==> src/rtl/lutram_fifo_pkg.sv <==
// Shared core configuration for the LUT-RAM FIFO: default depth and debug-flag enable.
package lutram_fifo_pkg;

    localparam int FIFO_DEPTH_DEFAULT  = 4;
    localparam bit FIFO_DEBUG_FLAGS_EN = 1'b1;

endpackage

==> src/rtl/lut_ram.sv <==
// Distributed RAM: one synchronous write port, READ_PORTS asynchronous read ports.
module lut_ram #(
    parameter int DEPTH      = 4,
    parameter int WIDTH      = 32,
    parameter int READ_PORTS = 1,
    localparam int AW        = (DEPTH > 1) ? $clog2(DEPTH) : 1
) (
    input  logic             clk_i,
    input  logic             we_i,
    input  logic [AW-1:0]    waddr_i,
    input  logic [WIDTH-1:0] wdata_i,
    input  logic [AW-1:0]    raddr_i [READ_PORTS],
    output logic [WIDTH-1:0] rdata_o [READ_PORTS]
);

    // Contents are intentionally not reset so the array maps onto LUT storage.
    logic [WIDTH-1:0] mem_q [DEPTH];

    always_ff @(posedge clk_i) begin
        if (we_i) begin
            mem_q[waddr_i] <= wdata_i;
        end
    end

    for (genvar g = 0; g < READ_PORTS; g++) begin : g_rd
        assign rdata_o[g] = mem_q[raddr_i[g]];
    end

endmodule

==> src/rtl/lutram_fifo.sv <==
// First-word fall-through FIFO over a lut_ram; pointers, occupancy and sticky error flags live here.
module lutram_fifo
    import lutram_fifo_pkg::*;
#(
    parameter int WIDTH = 32,
    parameter int DEPTH = FIFO_DEPTH_DEFAULT,
    localparam int AW   = (DEPTH > 1) ? $clog2(DEPTH) : 1,
    localparam int CW   = $clog2(DEPTH) + 1
) (
    input  logic             clk,
    input  logic             rst,
    input  logic             push,
    input  logic [WIDTH-1:0] data_in,
    output logic             full,
    input  logic             pop,
    output logic [WIDTH-1:0] data_out,
    output logic             valid,
    output logic [CW-1:0]    count,
    output logic             overflow,
    output logic             underflow
);

    localparam logic [CW-1:0] FULL_CNT = CW'(DEPTH);

    logic [AW-1:0]    wr_ptr_q, wr_ptr_d;
    logic [AW-1:0]    rd_ptr_q, rd_ptr_d;
    logic [CW-1:0]    count_q,  count_d;
    logic             full_q,   valid_q;
    logic             ovf_q,    ovf_d;
    logic             unf_q,    unf_d;
    logic             push_ok,  pop_ok;
    logic [AW-1:0]    raddr [1];
    logic [WIDTH-1:0] rdata [1];

    // Acceptance uses the registered flags, so a full FIFO drops the push even when a pop is
    // also accepted, and an empty FIFO ignores the pop even when a push is accepted.
    assign push_ok = push && !full_q  && !rst;
    assign pop_ok  = pop  &&  valid_q && !rst;

    always_comb begin
        wr_ptr_d = wr_ptr_q;
        rd_ptr_d = rd_ptr_q;
        ovf_d    = ovf_q;
        unf_d    = unf_q;
        if (push_ok) wr_ptr_d = wr_ptr_q + AW'(1);
        if (pop_ok)  rd_ptr_d = rd_ptr_q + AW'(1);
        count_d  = count_q + CW'(push_ok) - CW'(pop_ok);
        if (FIFO_DEBUG_FLAGS_EN && push && full_q)   ovf_d = 1'b1;
        if (FIFO_DEBUG_FLAGS_EN && pop  && !valid_q) unf_d = 1'b1;
    end

    always_ff @(posedge clk) begin
        if (rst) begin
            wr_ptr_q <= '0;
            rd_ptr_q <= '0;
            count_q  <= '0;
            full_q   <= 1'b0;
            valid_q  <= 1'b0;
            ovf_q    <= 1'b0;
            unf_q    <= 1'b0;
        end else begin
            wr_ptr_q <= wr_ptr_d;
            rd_ptr_q <= rd_ptr_d;
            count_q  <= count_d;
            full_q   <= (count_d == FULL_CNT);
            valid_q  <= (count_d != '0);
            ovf_q    <= ovf_d;
            unf_q    <= unf_d;
        end
    end

    assign raddr[0] = rd_ptr_q;

    lut_ram #(
        .DEPTH      (DEPTH),
        .WIDTH      (WIDTH),
        .READ_PORTS (1)
    ) u_ram (
        .clk_i   (clk),
        .we_i    (push_ok),
        .waddr_i (wr_ptr_q),
        .wdata_i (data_in),
        .raddr_i (raddr),
        .rdata_o (rdata)
    );

    assign data_out  = rdata[0];
    assign full      = full_q;
    assign valid     = valid_q;
    assign count     = count_q;
    assign overflow  = ovf_q;
    assign underflow = unf_q;

endmodule

==> config.mk <==
export PLATFORM = asap7
export DESIGN_NAME = lutram_fifo
export DESIGN_NICKNAME = d
export VERILOG_FILES = /design/src/rtl/lutram_fifo_pkg.sv /design/src/rtl/lut_ram.sv /design/src/rtl/lutram_fifo.sv
export SDC_FILE = /design/constraint.sdc
export NUM_CORES = 1
export LEC_CHECK = 0
export ABC_AREA = 1
export BUFFER_PORTS_ARGS = -buffer_cell BUFx3_ASAP7_75t_R
export CAP_MARGIN = 20
export CORE_ASPECT_RATIO = 1.5
export CORE_MARGIN = 3
export CORE_UTILIZATION = 45
export CORNER = WC
export DETAILED_ROUTE_END_ITERATION = 6
export GPL_TIMING_DRIVEN = 0
export HOLD_SLACK_MARGIN = 8.0
export PLACE_DENSITY = 0.66
export SKIP_CTS_REPAIR_TIMING = 1
export SLEW_MARGIN = 20
export SYNTH_ARGS = -nofsm -noshare
export SYNTH_HDL_FRONTEND = slang
export SYNTH_HIERARCHICAL = 1
export SYNTH_MINIMUM_KEEP_SIZE = 0
export SYNTH_SLANG_ARGS = --single-unit
==> constraint.sdc <==
# times in ps, capacitances in fF
create_clock -name clk -period 550 [get_ports clk]
set_clock_uncertainty 15 [all_clocks]
set_input_delay 82.5 -clock clk [delete_from_list [all_inputs] [get_ports clk]]
set_output_delay 82.5 -clock clk [all_outputs]
set_load 10 [all_outputs]
==> results of run 1 <==
[state kept, by name (all words and copies together), names as in the netlist]
register,flops
overflow,1
raddr,2
underflow,1
u_ram/mem_q,128
count,3
full,1
valid,1
wr_ptr_q,2
[layout make-up]
type                    count  area share
flip-flops and latches    139       0.277
plain buffers              70      0.0601
repair buffers            158      0.0992
inverters                 180      0.0557
clock inverters             8     0.00439
multi-input cells         587       0.443
well taps                 146      0.0291
clock buffers              24      0.0311
[how the worst max path moves through the flow]
stage                     slack [ps]           end     start  depth (start not counted)
final                              4  data_out[11]  raddr[0]                          7
after global routing             -18   data_out[0]  raddr[0]                          7
after CTS                        -69  data_out[11]  raddr[0]                          7
after detailed placement          70  data_out[11]  raddr[0]                          7
after global placement            66  data_out[11]  raddr[0]                          7
after floorplan                   94         valid     valid                          8
[logic make-up after synthesis]
group / after synthesis / synth area share
xor+xnor: 2 / 0.00268
compound gates: 267 / 0.259
flops: 139 / 0.338
fa+ha+maj: 1 / 0.00170
simple gates: 317 / 0.277
buf+inv: 250 / 0.121
[synth_stat cells, types with 2 or more instances]
| cell | n | share of area |
|---|---|---|
| NAND2x2 | 4 | 0.0049 |
| OR2x2 | 2 | 0.0015 |
| BUFx6f | 6 | 0.0073 |
| BUFx2 | 30 | 0.018 |
| NOR2x1 | 165 | 0.12 |
| BUFx4f | 10 | 0.0097 |
| AO21x1 | 4 | 0.0029 |
| XOR2x2 | 2 | 0.0027 |
| OR3x1 | 2 | 0.0015 |
| NOR2x2 | 4 | 0.0049 |
| BUFx3 | 23 | 0.017 |
| DFFHQNx1 | 139 | 0.34 |
| NAND2x1 | 67 | 0.049 |
| NAND3x1 | 68 | 0.091 |
| OAI21x1 | 258 | 0.25 |
| OA21x2 | 4 | 0.0034 |
| INVx2 | 6 | 0.0029 |
| AND3x1 | 2 | 0.0015 |
| AND2x2 | 2 | 0.0015 |
| INVx1 | 173 | 0.063 |
[routing by layer]
metal,share of wire,wire length [microns],GRT usage,vias to the layer above
M5,0.027,70,0.0196,2
M6,0,0,0,0
M2,0.37,941,0.123,4273
M7,0,0,0,-
M4,0.081,208,0.0261,58
M3,0.52,1340,0.131,249
M1,-,-,-,3382
[tightest hold or removal path, stage by stage]
cell and delay, ps:
BUFx2 23, BUFx12f 25, INVx2 18, AND3x1 28
[per-stage QoR]
| step | area, sq um | cells | TNS, ps | util | power, W |
|---|---|---|---|---|---|
| 2_1_floorplan | 120 | 976 | 0 | - | 0.000837 |
| 3_3_place_gp | 130 | 1195 | 0 | 0.498 | 0.000925 |
| 3_5_place_dp | 130 | 1195 | 0 | 0.498 | 0.000929 |
| 4_1_cts | 136 | 1227 | -2024 | 0.518 | 0.00116 |
| 5_1_grt | 146 | 1312 | -425 | 0.558 | 0.00124 |
| 6_report | 146 | 1312 | 0 | 0.558 | 0.00120 |
[placed cells by master (no fill, tap or decap), types with 3 or more instances in the layout]
cell type,n
INVx2,4
BUFx2,101
BUFx3,61
BUFx10,17
OA21x2,4
NOR2x1,165
BUFx12f,10
NAND3x1,68
NOR2x2,4
BUFx4f,14
INVx5,3
DFFHQNx1,139
INVx1,172
INVx3,7
BUFx6f,47
NAND2x2,4
NAND2x1,67
OAI21x1,258
AO21x1,4
[power by group]
part / leakage [nW] / switching [W] / internal, W
clock network: 102 / 0.0000956 / 0.000137
registers: 389 / 0.0000532 / 0.000378
logic: 1340 / 0.000333 / 0.000198
total: 1830 / 0.000482 / 0.000713
==> Implementation_results.wiki, run 1 <==
{| class="wikitable"
! Metric !! Value
|-
| Slew at the pin closest to its max-slew limit || 129 ps
|-
| Worst Hold Slack || 19.3 ps
|-
| Chip Width || 19.3 microns
|-
| Half-perimeter wire length of the detailed placement result || 1.91 mm
|-
| Wire length of the first global-routing pass || 3.87 mm
|-
| Setup repair after global routing missed its margin || true
|-
| Post-layout minimum cycle time || 546 ps
|-
| Max-capacitance violation count || 0
|-
| Critical-path top delay cell || DFFHQNx1
|-
| Achievable clock frequency || 1830 MHz
|-
| Async set-or-reset flop fraction in the synthesized netlist || 0
|-
| Run status || finished clean
|-
| Starting density of the core || 0.457
|-
| Cell with the most instances on the worst path || NOR2x1
|-
| Register bit count reported by yosys || 139
|-
| Level count of the clock H-tree || 4
|-
| Relative slew slack || 0.598
|-
| Data required time of the critical path || 453 ps
|-
| Tightest Hold Check Type || in -> reg
|-
| Clock-pin transition on the worst setup and hold timing paths || 23 ps
|-
| Routability cong. || 0.547
|-
| Startpoint types || flip-flop
|-
| Antenna diode count || 0
|-
| Hold_sp || rst
|-
| Share of synthesized area occupied by flip-flops and latches || 0.338
|-
| CTS Buf Count || 17
|-
| Kind of end point of the critical path || primary output
|-
| Power per cell area || 8190 mW/mm^2
|-
| Crit Reg-Reg Endpoint || full
|-
| Cell at the root of the clock tree || BUFx4
|-
| Y dimension of the die || 26.0 microns
|-
| Source-to-sink clock delay at the later pin of the worst-skew pair || 124 ps
|-
| Multi-input combinational cell area || 64.7 sq um
|-
| Buf/Inv on CP || 4
|-
| Average footprint of a synthesized cell || 0.123 sq um
|-
| Post-Route WL || 2.56 mm
|-
| Port-buffer cells || 73
|-
| Setup WS pre-CTS || 69.7 ps
|-
| Proportion of layout cells with a drive suffix above 1 || 0.245
|-
| All-layer global routing usage || 0.0617
|-
| Beginning of the worst register-to-register path || full
|-
| Number of sinks handled by clock tree synthesis || 139
|-
| Fillcell total || 1486
|-
| Area growth from synthesis to layout || 22.0%
|-
| Count of TritonRoute iterations in the first routing pass || 4
|-
| Final critical-path share of the clock period || 0.993
|-
| I/O Pins || 75
|-
| Final Slew Violations || 0
|-
| Cell Chain, Critical Path || INVx3 -> INVx6 -> BUFx6f -> NOR2x1 -> NOR2x1 -> NOR2x1 -> BUFx6f
|-
| Main flop type after synthesis || DFFHQNx1
|-
| Placeable core region || 262 sq um
|-
| Post-route worst setup slack || 3.58 ps
|-
| Post-synth cell types || 25
|-
| Buffer levels on the longest clock path || 2
|-
| Total Die Area || 502 sq um
|-
| Area of all sequential standard cells || 40.5 sq um
|-
| Endpoints failing hold || 0
|-
| Flop-to-flop setup slack || 104 ps
|-
| Start-to-end type of the worst setup path || reg -> out
|-
| Crit-path leading delay family || buffers and inverters
|-
| Overall via count from detail_route || 7964
|-
| Reg2Reg Depth || 9
|-
| Number of nets produced by synthesis || 1013
|-
| Post-Synthesis Cell Area || 120 sq um
|-
| End of the worst hold path || raddr[1]
|-
| Pin count of the biggest net entering global routing || 17
|-
| Highest cell delay on the worst timing path || 97 ps
|-
| Worst-path fanout max || 10
|-
| Count of routing violations after the opening detailed-route iteration || 46
|-
| DRC violations left || 0
|-
| Worst Hold Path Cells || 4
|-
| Row count || 73
|-
| Post-DR vias/cell || 6.07
|-
| Final setup fails || 0
|-
| Synth Warn # || 33
|-
| Avg WL per Cell || 1.95 microns
|-
| P_leak || 1830 nW
|-
| Worst IR Drop VDD || 2.84 mV
|-
| Gate count after technology mapping || 976
|-
| Final global-route overflow total || 0
|-
| Clock tree from TritonCTS || done
|-
| Number of nets with antenna violations after detailed routing || 0
|-
| Crit path arrival time || 449 ps
|-
| Final net count || 1190
|-
| Via count of the first global-routing pass || 7452
|}
Power figures use the tool's default switching activity.
==> run 2, diff against run 1 <==
--- a/config.mk
+++ b/config.mk
@@ -12,10 +12,12 @@
 export CORE_MARGIN = 3
 export CORE_UTILIZATION = 45
 export CORNER = WC
+export CTS_BUF_LIST = BUFx2_ASAP7_75t_R
 export DETAILED_ROUTE_END_ITERATION = 6
 export GPL_TIMING_DRIVEN = 0
 export HOLD_SLACK_MARGIN = 8.0
 export PLACE_DENSITY = 0.66
+export SETUP_SLACK_MARGIN = 50.0
 export SKIP_CTS_REPAIR_TIMING = 1
 export SLEW_MARGIN = 20
 export SYNTH_ARGS = -nofsm -noshare
==> Implementation_results.wiki, run 2 (same netlist as run 1, synthesis figures left out) <==
{| class="wikitable"
! Metric !! Value
|-
| Achievable clock frequency || 1780 MHz (was 1830 MHz)
|-
| Final setup fails || 32 (was 0)
|-
| Power per cell area || 7500 mW/mm^2 (was 8190 mW/mm^2)
|-
| Relative slew slack || 0.597 (was 0.598)
|-
| Placeable core region || 262 sq um (unchanged)
|-
| Avg WL per Cell || 1.91 microns (was 1.95 microns)
|-
| Fillcell total || 1515 (was 1486)
|-
| Row count || 73 (unchanged)
|-
| P_leak || 1780 nW (was 1830 nW)
|-
| Area growth from synthesis to layout || 20.7% (was 22.0%)
|-
| Crit Reg-Reg Endpoint || u_ram/mem_q[3][18] (was full)
|-
| Most flop-heavy register || u_ram/mem_q (unchanged)
|-
| Proportion of layout cells with a drive suffix above 1 || 0.257 (was 0.245)
|-
| Crit path arrival time || 463 ps (was 449 ps)
|-
| Worst Hold Slack || 22.7 ps (was 19.3 ps)
|-
| Total cell area at the placement stage || 130 sq um (unchanged)
|-
| Finished layout cell area || 145 sq um (was 146 sq um)
|-
| Setup WS pre-CTS || 69.7 ps (unchanged)
|-
| Util after Layout || 0.552 (was 0.558)
|-
| Chip Width || 19.3 microns (unchanged)
|-
| Port-buffer cells || 73 (unchanged)
|-
| Data required time of the critical path || 453 ps (about the same)
|-
| Post-Route WL || 2.54 mm (was 2.56 mm)
|-
| Starting density of the core || 0.457 (unchanged)
|-
| Antenna diode count || 0 (unchanged)
|-
| Source-to-sink clock delay at the later pin of the worst-skew pair || 129 ps (was 124 ps)
|-
| Count of TritonRoute iterations in the first routing pass || 3 (was 4)
|-
| Final Slew Violations || 0 (unchanged)
|-
| Post-layout minimum cycle time || 561 ps (was 546 ps)
|-
| Clock-pin transition on the worst setup and hold timing paths || 62 ps (was 23 ps)
|-
| Overall via count from detail_route || 8066 (was 7964)
|-
| Cell at the root of the clock tree || BUFx2 (was BUFx4)
|-
| DRC violations left || 0 (unchanged)
|-
| Clock tree from TritonCTS || done (unchanged)
|-
| Worst IR Drop VDD || 1.95 mV (was 2.84 mV)
|-
| Via count of the first global-routing pass || 7420 (was 7452)
|-
| Reg2Reg Depth || 7 (was 9)
|-
| Wire length of the first global-routing pass || 3.86 mm (was 3.87 mm)
|-
| Post-DR vias/cell || 6.06 (was 6.07)
|-
| Most common cell after layout, fill and taps aside || OAI21x1 (unchanged)
|-
| Half-perimeter wire length of the detailed placement result || 1.91 mm (unchanged)
|-
| Startpoint types || flip-flop (unchanged)
|-
| Tightest Hold Check Type || in -> reg (unchanged)
|-
| Slew at the pin closest to its max-slew limit || 129 ps (about the same)
|-
| Total Die Area || 502 sq um (unchanged)
|-
| Violations in the final reports || negative setup slack
|-
| Level count of the clock H-tree || 4 (unchanged)
|-
| End point of the critical path || data_out[11] (unchanged)
|-
| Hold_sp || data_in[28] (was rst)
|-
| Start-to-end type of the worst setup path || reg -> out (unchanged)
|-
| Routability cong. || 0.547 (unchanged)
|-
| Pin count of the biggest net entering global routing || 17 (unchanged)
|-
| Run status || complete, but fails checks (was finished clean)
|-
| Y dimension of the die || 26.0 microns (unchanged)
|-
| Count of routing violations after the opening detailed-route iteration || 53 (was 46)
|-
| I/O Pins || 75 (unchanged)
|-
| Number of nets with antenna violations after detailed routing || 0 (unchanged)
|-
| Endpoints failing hold || 0 (unchanged)
|-
| Kind of end point of the critical path || primary output (unchanged)
|-
| Worst-path fanout max || 10 (unchanged)
|-
| Launch point of the critical path || raddr[1] (was raddr[0])
|-
| Final critical-path share of the clock period || 1.02 (was 0.993)
|-
| Final net count || 1208 (was 1190)
|-
| CTS Buf Count || 17 (unchanged)
|-
| All-layer global routing usage || 0.0615 (was 0.0617)
|-
| Flop-to-flop setup slack || 95 ps (was 104 ps)
|-
| Final global-route overflow total || 0 (unchanged)
|-
| Most frequent cells in the layout || OAI21x1, INVx1, NOR2x1, DFFHQNx1, BUFx2 (unchanged)
|-
| Area of all sequential standard cells || 40.5 sq um (unchanged)
|-
| Max-capacitance violation count || 0 (unchanged)
|-
| Number of sinks handled by clock tree synthesis || 139 (unchanged)
|-
| Post-route worst setup slack || -10.8 ps (was 3.58 ps)
|-
| Buffer levels on the longest clock path || 2 (unchanged)
|-
| Multi-input combinational cell area || 64.7 sq um (unchanged)
|-
| Setup repair after global routing missed its margin || true (unchanged)
|-
| Beginning of the worst register-to-register path || full (unchanged)
|-
| Number of flip-flops under the largest register name || 128 (unchanged)
|}
[run 2: cell count changes in the layout (fill, tap and decap cells not counted)]
cell / previous run / this run
BUFx24: 1 / 0
BUFx10: 17 / 0
INVx2: 4 / 9
INVx4: 1 / 2
BUFx2: 101 / 136
BUFx4f: 14 / 10
BUFx4: 1 / 0
[run 2: cell type report]
cell class | count | share of cell area
inverters | 180 | 0.0563
flip-flops and latches | 139 | 0.280
plain buffers | 70 | 0.0607
repair buffers | 176 | 0.109
clock inverters | 14 | 0.00706
clock buffers | 18 | 0.00908
well taps | 146 | 0.0294
multi-input cells | 587 | 0.448
[run 2: worst min-delay path by stage]
stage                         end  slack, ps  cells past startpoint
6_report       u_ram/mem_q[0][28]         23                      5
5_1_grt        u_ram/mem_q[0][28]          8                      5
4_1_cts                  count[1]        -62                      2
3_5_place_dp    u_ram/mem_q[3][3]         82                      3
3_3_place_gp   u_ram/mem_q[3][30]         81                      3
2_1_floorplan   u_ram/mem_q[3][0]         80                      3
[run 2: stage by stage]
stage                     std cells  power [W]  setup TNS (ps)
after detailed placement       1195   0.000929               0
after global routing           1330    0.00113           -1158
after global placement         1195   0.000925               0
after floorplan                 976   0.000837               0
after CTS                      1227    0.00104           -2593
final                          1330    0.00108            -176
[run 2: routing by layer]
layer,routed length (microns),track usage,vias to the layer above
M1,-,-,3418
M6,0,0,0
M7,0,0,-
M5,79,0.0201,0
M2,921,0.122,4331
M3,1330,0.131,253
M4,210,0.0247,64
[run 2: worst max-delay path: stages (launching register included)]
cell and delay [ps]:
DFFHQNx1 94, INVx1 29, BUFx6f 39, BUFx4f 54, OAI21x1 28, NOR2x1 20, NOR2x1 27, BUFx6f 40
[run 2: where the power goes]
| group | leakage, nW | switching, W | internal (W) |
|---|---|---|---|
| clock | 31.8 | 0.0000885 | 0.0000342 |
| sequential | 389 | 0.0000531 | 0.000375 |
| combinational | 1360 | 0.000333 | 0.000199 |
| total | 1780 | 0.000475 | 0.000609 |
==> run 3, diff against run 2 <==
--- a/config.mk
+++ b/config.mk
@@ -8,11 +8,10 @@
 export ABC_AREA = 1
 export BUFFER_PORTS_ARGS = -buffer_cell BUFx3_ASAP7_75t_R
 export CAP_MARGIN = 20
-export CORE_ASPECT_RATIO = 1.5
+export CORE_ASPECT_RATIO = 1.2
 export CORE_MARGIN = 3
 export CORE_UTILIZATION = 45
 export CORNER = WC
-export CTS_BUF_LIST = BUFx2_ASAP7_75t_R
 export DETAILED_ROUTE_END_ITERATION = 6
 export GPL_TIMING_DRIVEN = 0
 export HOLD_SLACK_MARGIN = 8.0
==> Implementation_results.wiki, run 3 (same netlist as run 1, synthesis figures left out) <==
{| class="wikitable"
! Metric !! Value
|-
| Run status || finished clean (was complete, but fails checks)
|-
| Port-buffer cells || 73 (unchanged)
|-
| Kind of end point of the critical path || primary output (unchanged)
|-
| Proportion of layout cells with a drive suffix above 1 || 0.248 (was 0.257)
|-
| DRC violations left || 0 (unchanged)
|-
| Most flop-heavy register || u_ram/mem_q (unchanged)
|-
| Wire length of the first global-routing pass || 3.83 mm (was 3.86 mm)
|-
| Cell at the root of the clock tree || BUFx4 (was BUFx2)
|-
| Setup repair after global routing missed its margin || true (unchanged)
|-
| Overall via count from detail_route || 8092 (was 8066)
|-
| Highest cell delay on the worst timing path || 93 ps (was 94 ps)
|-
| Endpoints failing hold || 0 (unchanged)
|-
| Final setup fails || 0 (was 32)
|-
| Post-DR vias/cell || 6.23 (was 6.06)
|-
| Crit-path leading delay family || buffers and inverters (unchanged)
|-
| Number of flip-flops under the largest register name || 128 (unchanged)
|-
| Buf/Inv on CP || 4 (unchanged)
|-
| Achievable clock frequency || 1860 MHz (was 1780 MHz)
|-
| Routability cong. || 0.539 (was 0.547)
|-
| Relative slew slack || 0.617 (was 0.597)
|-
| All-layer global routing usage || 0.0614 (was 0.0615)
|-
| Count of routing violations after the opening detailed-route iteration || 71 (was 53)
|-
| Post-layout minimum cycle time || 538 ps (was 561 ps)
|-
| Most frequent cells in the layout || OAI21x1, INVx1, NOR2x1, DFFHQNx1, BUFx2 (unchanged)
|-
| Crit path arrival time || 440 ps (was 463 ps)
|-
| Y dimension of the die || 23.9 microns (was 26.0 microns)
|-
| Fillcell total || 1442 (was 1515)
|-
| Final global-route overflow total || 0 (unchanged)
|-
| Final critical-path share of the clock period || 0.977 (was 1.02)
|-
| Cell with the most instances on the worst path || NOR2x1
|-
| Number of sinks handled by clock tree synthesis || 139 (unchanged)
|-
| Post-Route WL || 2.56 mm (was 2.54 mm)
|-
| Pin count of the biggest net entering global routing || 17 (unchanged)
|-
| Final net count || 1193 (was 1208)
|-
| Tightest Hold Check Type || in -> reg (unchanged)
|-
| Area of all sequential standard cells || 40.5 sq um (unchanged)
|-
| Starting density of the core || 0.460 (was 0.457)
|-
| Most common cell after layout, fill and taps aside || OAI21x1 (unchanged)
|-
| Clock-pin transition on the worst setup and hold timing paths || 25 ps (was 62 ps)
|-
| Clock tree from TritonCTS || done (unchanged)
|-
| I/O Pins || 75 (unchanged)
|-
| Slew at the pin closest to its max-slew limit || 122 ps (was 129 ps)
|-
| Cell Chain, Critical Path || INVx3 -> INVx5 -> BUFx6f -> NOR2x1 -> NOR2x1 -> NOR2x1 -> BUFx6f (was INVx1 -> BUFx6f -> BUFx4f -> OAI21x1 -> NOR2x1 -> NOR2x1 -> BUFx6f)
|-
| Final Slew Violations || 0 (unchanged)
|-
| Antenna diode count || 0 (unchanged)
|-
| Number of nets with antenna violations after detailed routing || 0 (unchanged)
|-
| CTS Buf Count || 17 (unchanged)
|-
| Chip Width || 20.9 microns (was 19.3 microns)
|-
| Buffer levels on the longest clock path || 2 (unchanged)
|-
| Half-perimeter wire length of the detailed placement result || 1.88 mm (was 1.91 mm)
|-
| Critical-path top delay cell || DFFHQNx1 (unchanged)
|-
| Total Die Area || 499 sq um (was 502 sq um)
|-
| Multi-input combinational cell area || 64.7 sq um (unchanged)
|-
| Source-to-sink clock delay at the later pin of the worst-skew pair || 125 ps (was 129 ps)
|-
| Power per cell area || 8520 mW/mm^2 (was 7500 mW/mm^2)
|-
| P_leak || 1890 nW (was 1780 nW)
|-
| Level count of the clock H-tree || 4 (unchanged)
|-
| Start-to-end type of the worst setup path || reg -> out (unchanged)
|-
| Row count || 65 (was 73)
|-
| Area growth from synthesis to layout || 23.9% (was 20.7%)
|-
| Setup TNS || 0 ps (was -176 ps)
|-
| Via count of the first global-routing pass || 7257 (was 7420)
|-
| Data required time of the critical path || 453 ps (about the same)
|-
| Placeable core region || 261 sq um (was 262 sq um)
|-
| Worst IR Drop VDD || 2.72 mV (was 1.95 mV)
|-
| Count of TritonRoute iterations in the first routing pass || 4 (was 3)
|-
| Startpoint types || flip-flop (unchanged)
|-
| Max-capacitance violation count || 0 (unchanged)
|-
| Worst-path fanout max || 10 (unchanged)
|-
| Util after Layout || 0.569 (was 0.552)
|-
| Avg WL per Cell || 1.97 microns (was 1.91 microns)
|}
run 3: cell types whose count changed in the layout (fill, tap and decap cells not counted), sizes merged:
cell	previous run	this run
BUF	264	255
CKINVDC	0	3
INV	194	185
run 3: final timing paths:
check / from / to / slack [ps] / cells past startpoint
setup / recovery: raddr[0] / data_out[31] / 12 / 7
hold / removal: rst / raddr[1] / 18 / 4
setup reg to reg: full / valid / 99 / 8
hold reg to reg: u_ram/mem_q[3][7] / u_ram/mem_q[3][7] / 82 / 3
run 3: worst register-to-register path, delay by kind of cell, from the launching register on:
family                     cells  stage delay [ps]
AOI/OAI and AO/OA              3               97
adders and majority gates      1               72
and+or+nand+nor                3              102
buffers and inverters          1               36
DFF                            1              107
run 3: area by class of cell:
| class | count | share of cell area |
|---|---|---|
| sequential | 139 | 0.273 |
| clock inverter | 8 | 0.00993 |
| tap | 130 | 0.0256 |
| timing repair buffer | 161 | 0.0994 |
| inverter | 180 | 0.0551 |
| buffer | 70 | 0.0596 |
| clock buffer | 24 | 0.0409 |
| multi-input combinational | 587 | 0.436 |
run 3: routing by layer:
metal  vias up  global-route usage  wire length, microns
M7           -                   0                     0
M6           0                   0                     0
M5           0              0.0213                    92
M4          64              0.0234                   184
M3         235               0.124                  1270
M2        4405               0.129                  1020
M1        3388                   -                     -
run 3: per-stage QoR:
stage               hold slack (ps)  setup slack [ps]  total power, W  instance area [sq um]  instances
global placement               81.0              70.6        0.000925                    130       1179
global route                   12.2             -9.25         0.00131                    148       1299
detailed placement             81.7              70.0        0.000929                    130       1179
finish                         17.9              12.5         0.00126                    148       1299
floorplan                      79.8              94.1        0.000837                    120        976
CTS                           -47.9             -70.4         0.00123                    137       1211
run 3: power by group:
group          internal (W)  switching, W  total [W]  leakage, nW
clock              0.000195      0.000108   0.000303          144
combinational      0.000197      0.000333   0.000531         1350
sequential         0.000378     0.0000528   0.000431          389
total              0.000769      0.000494    0.00126         1890
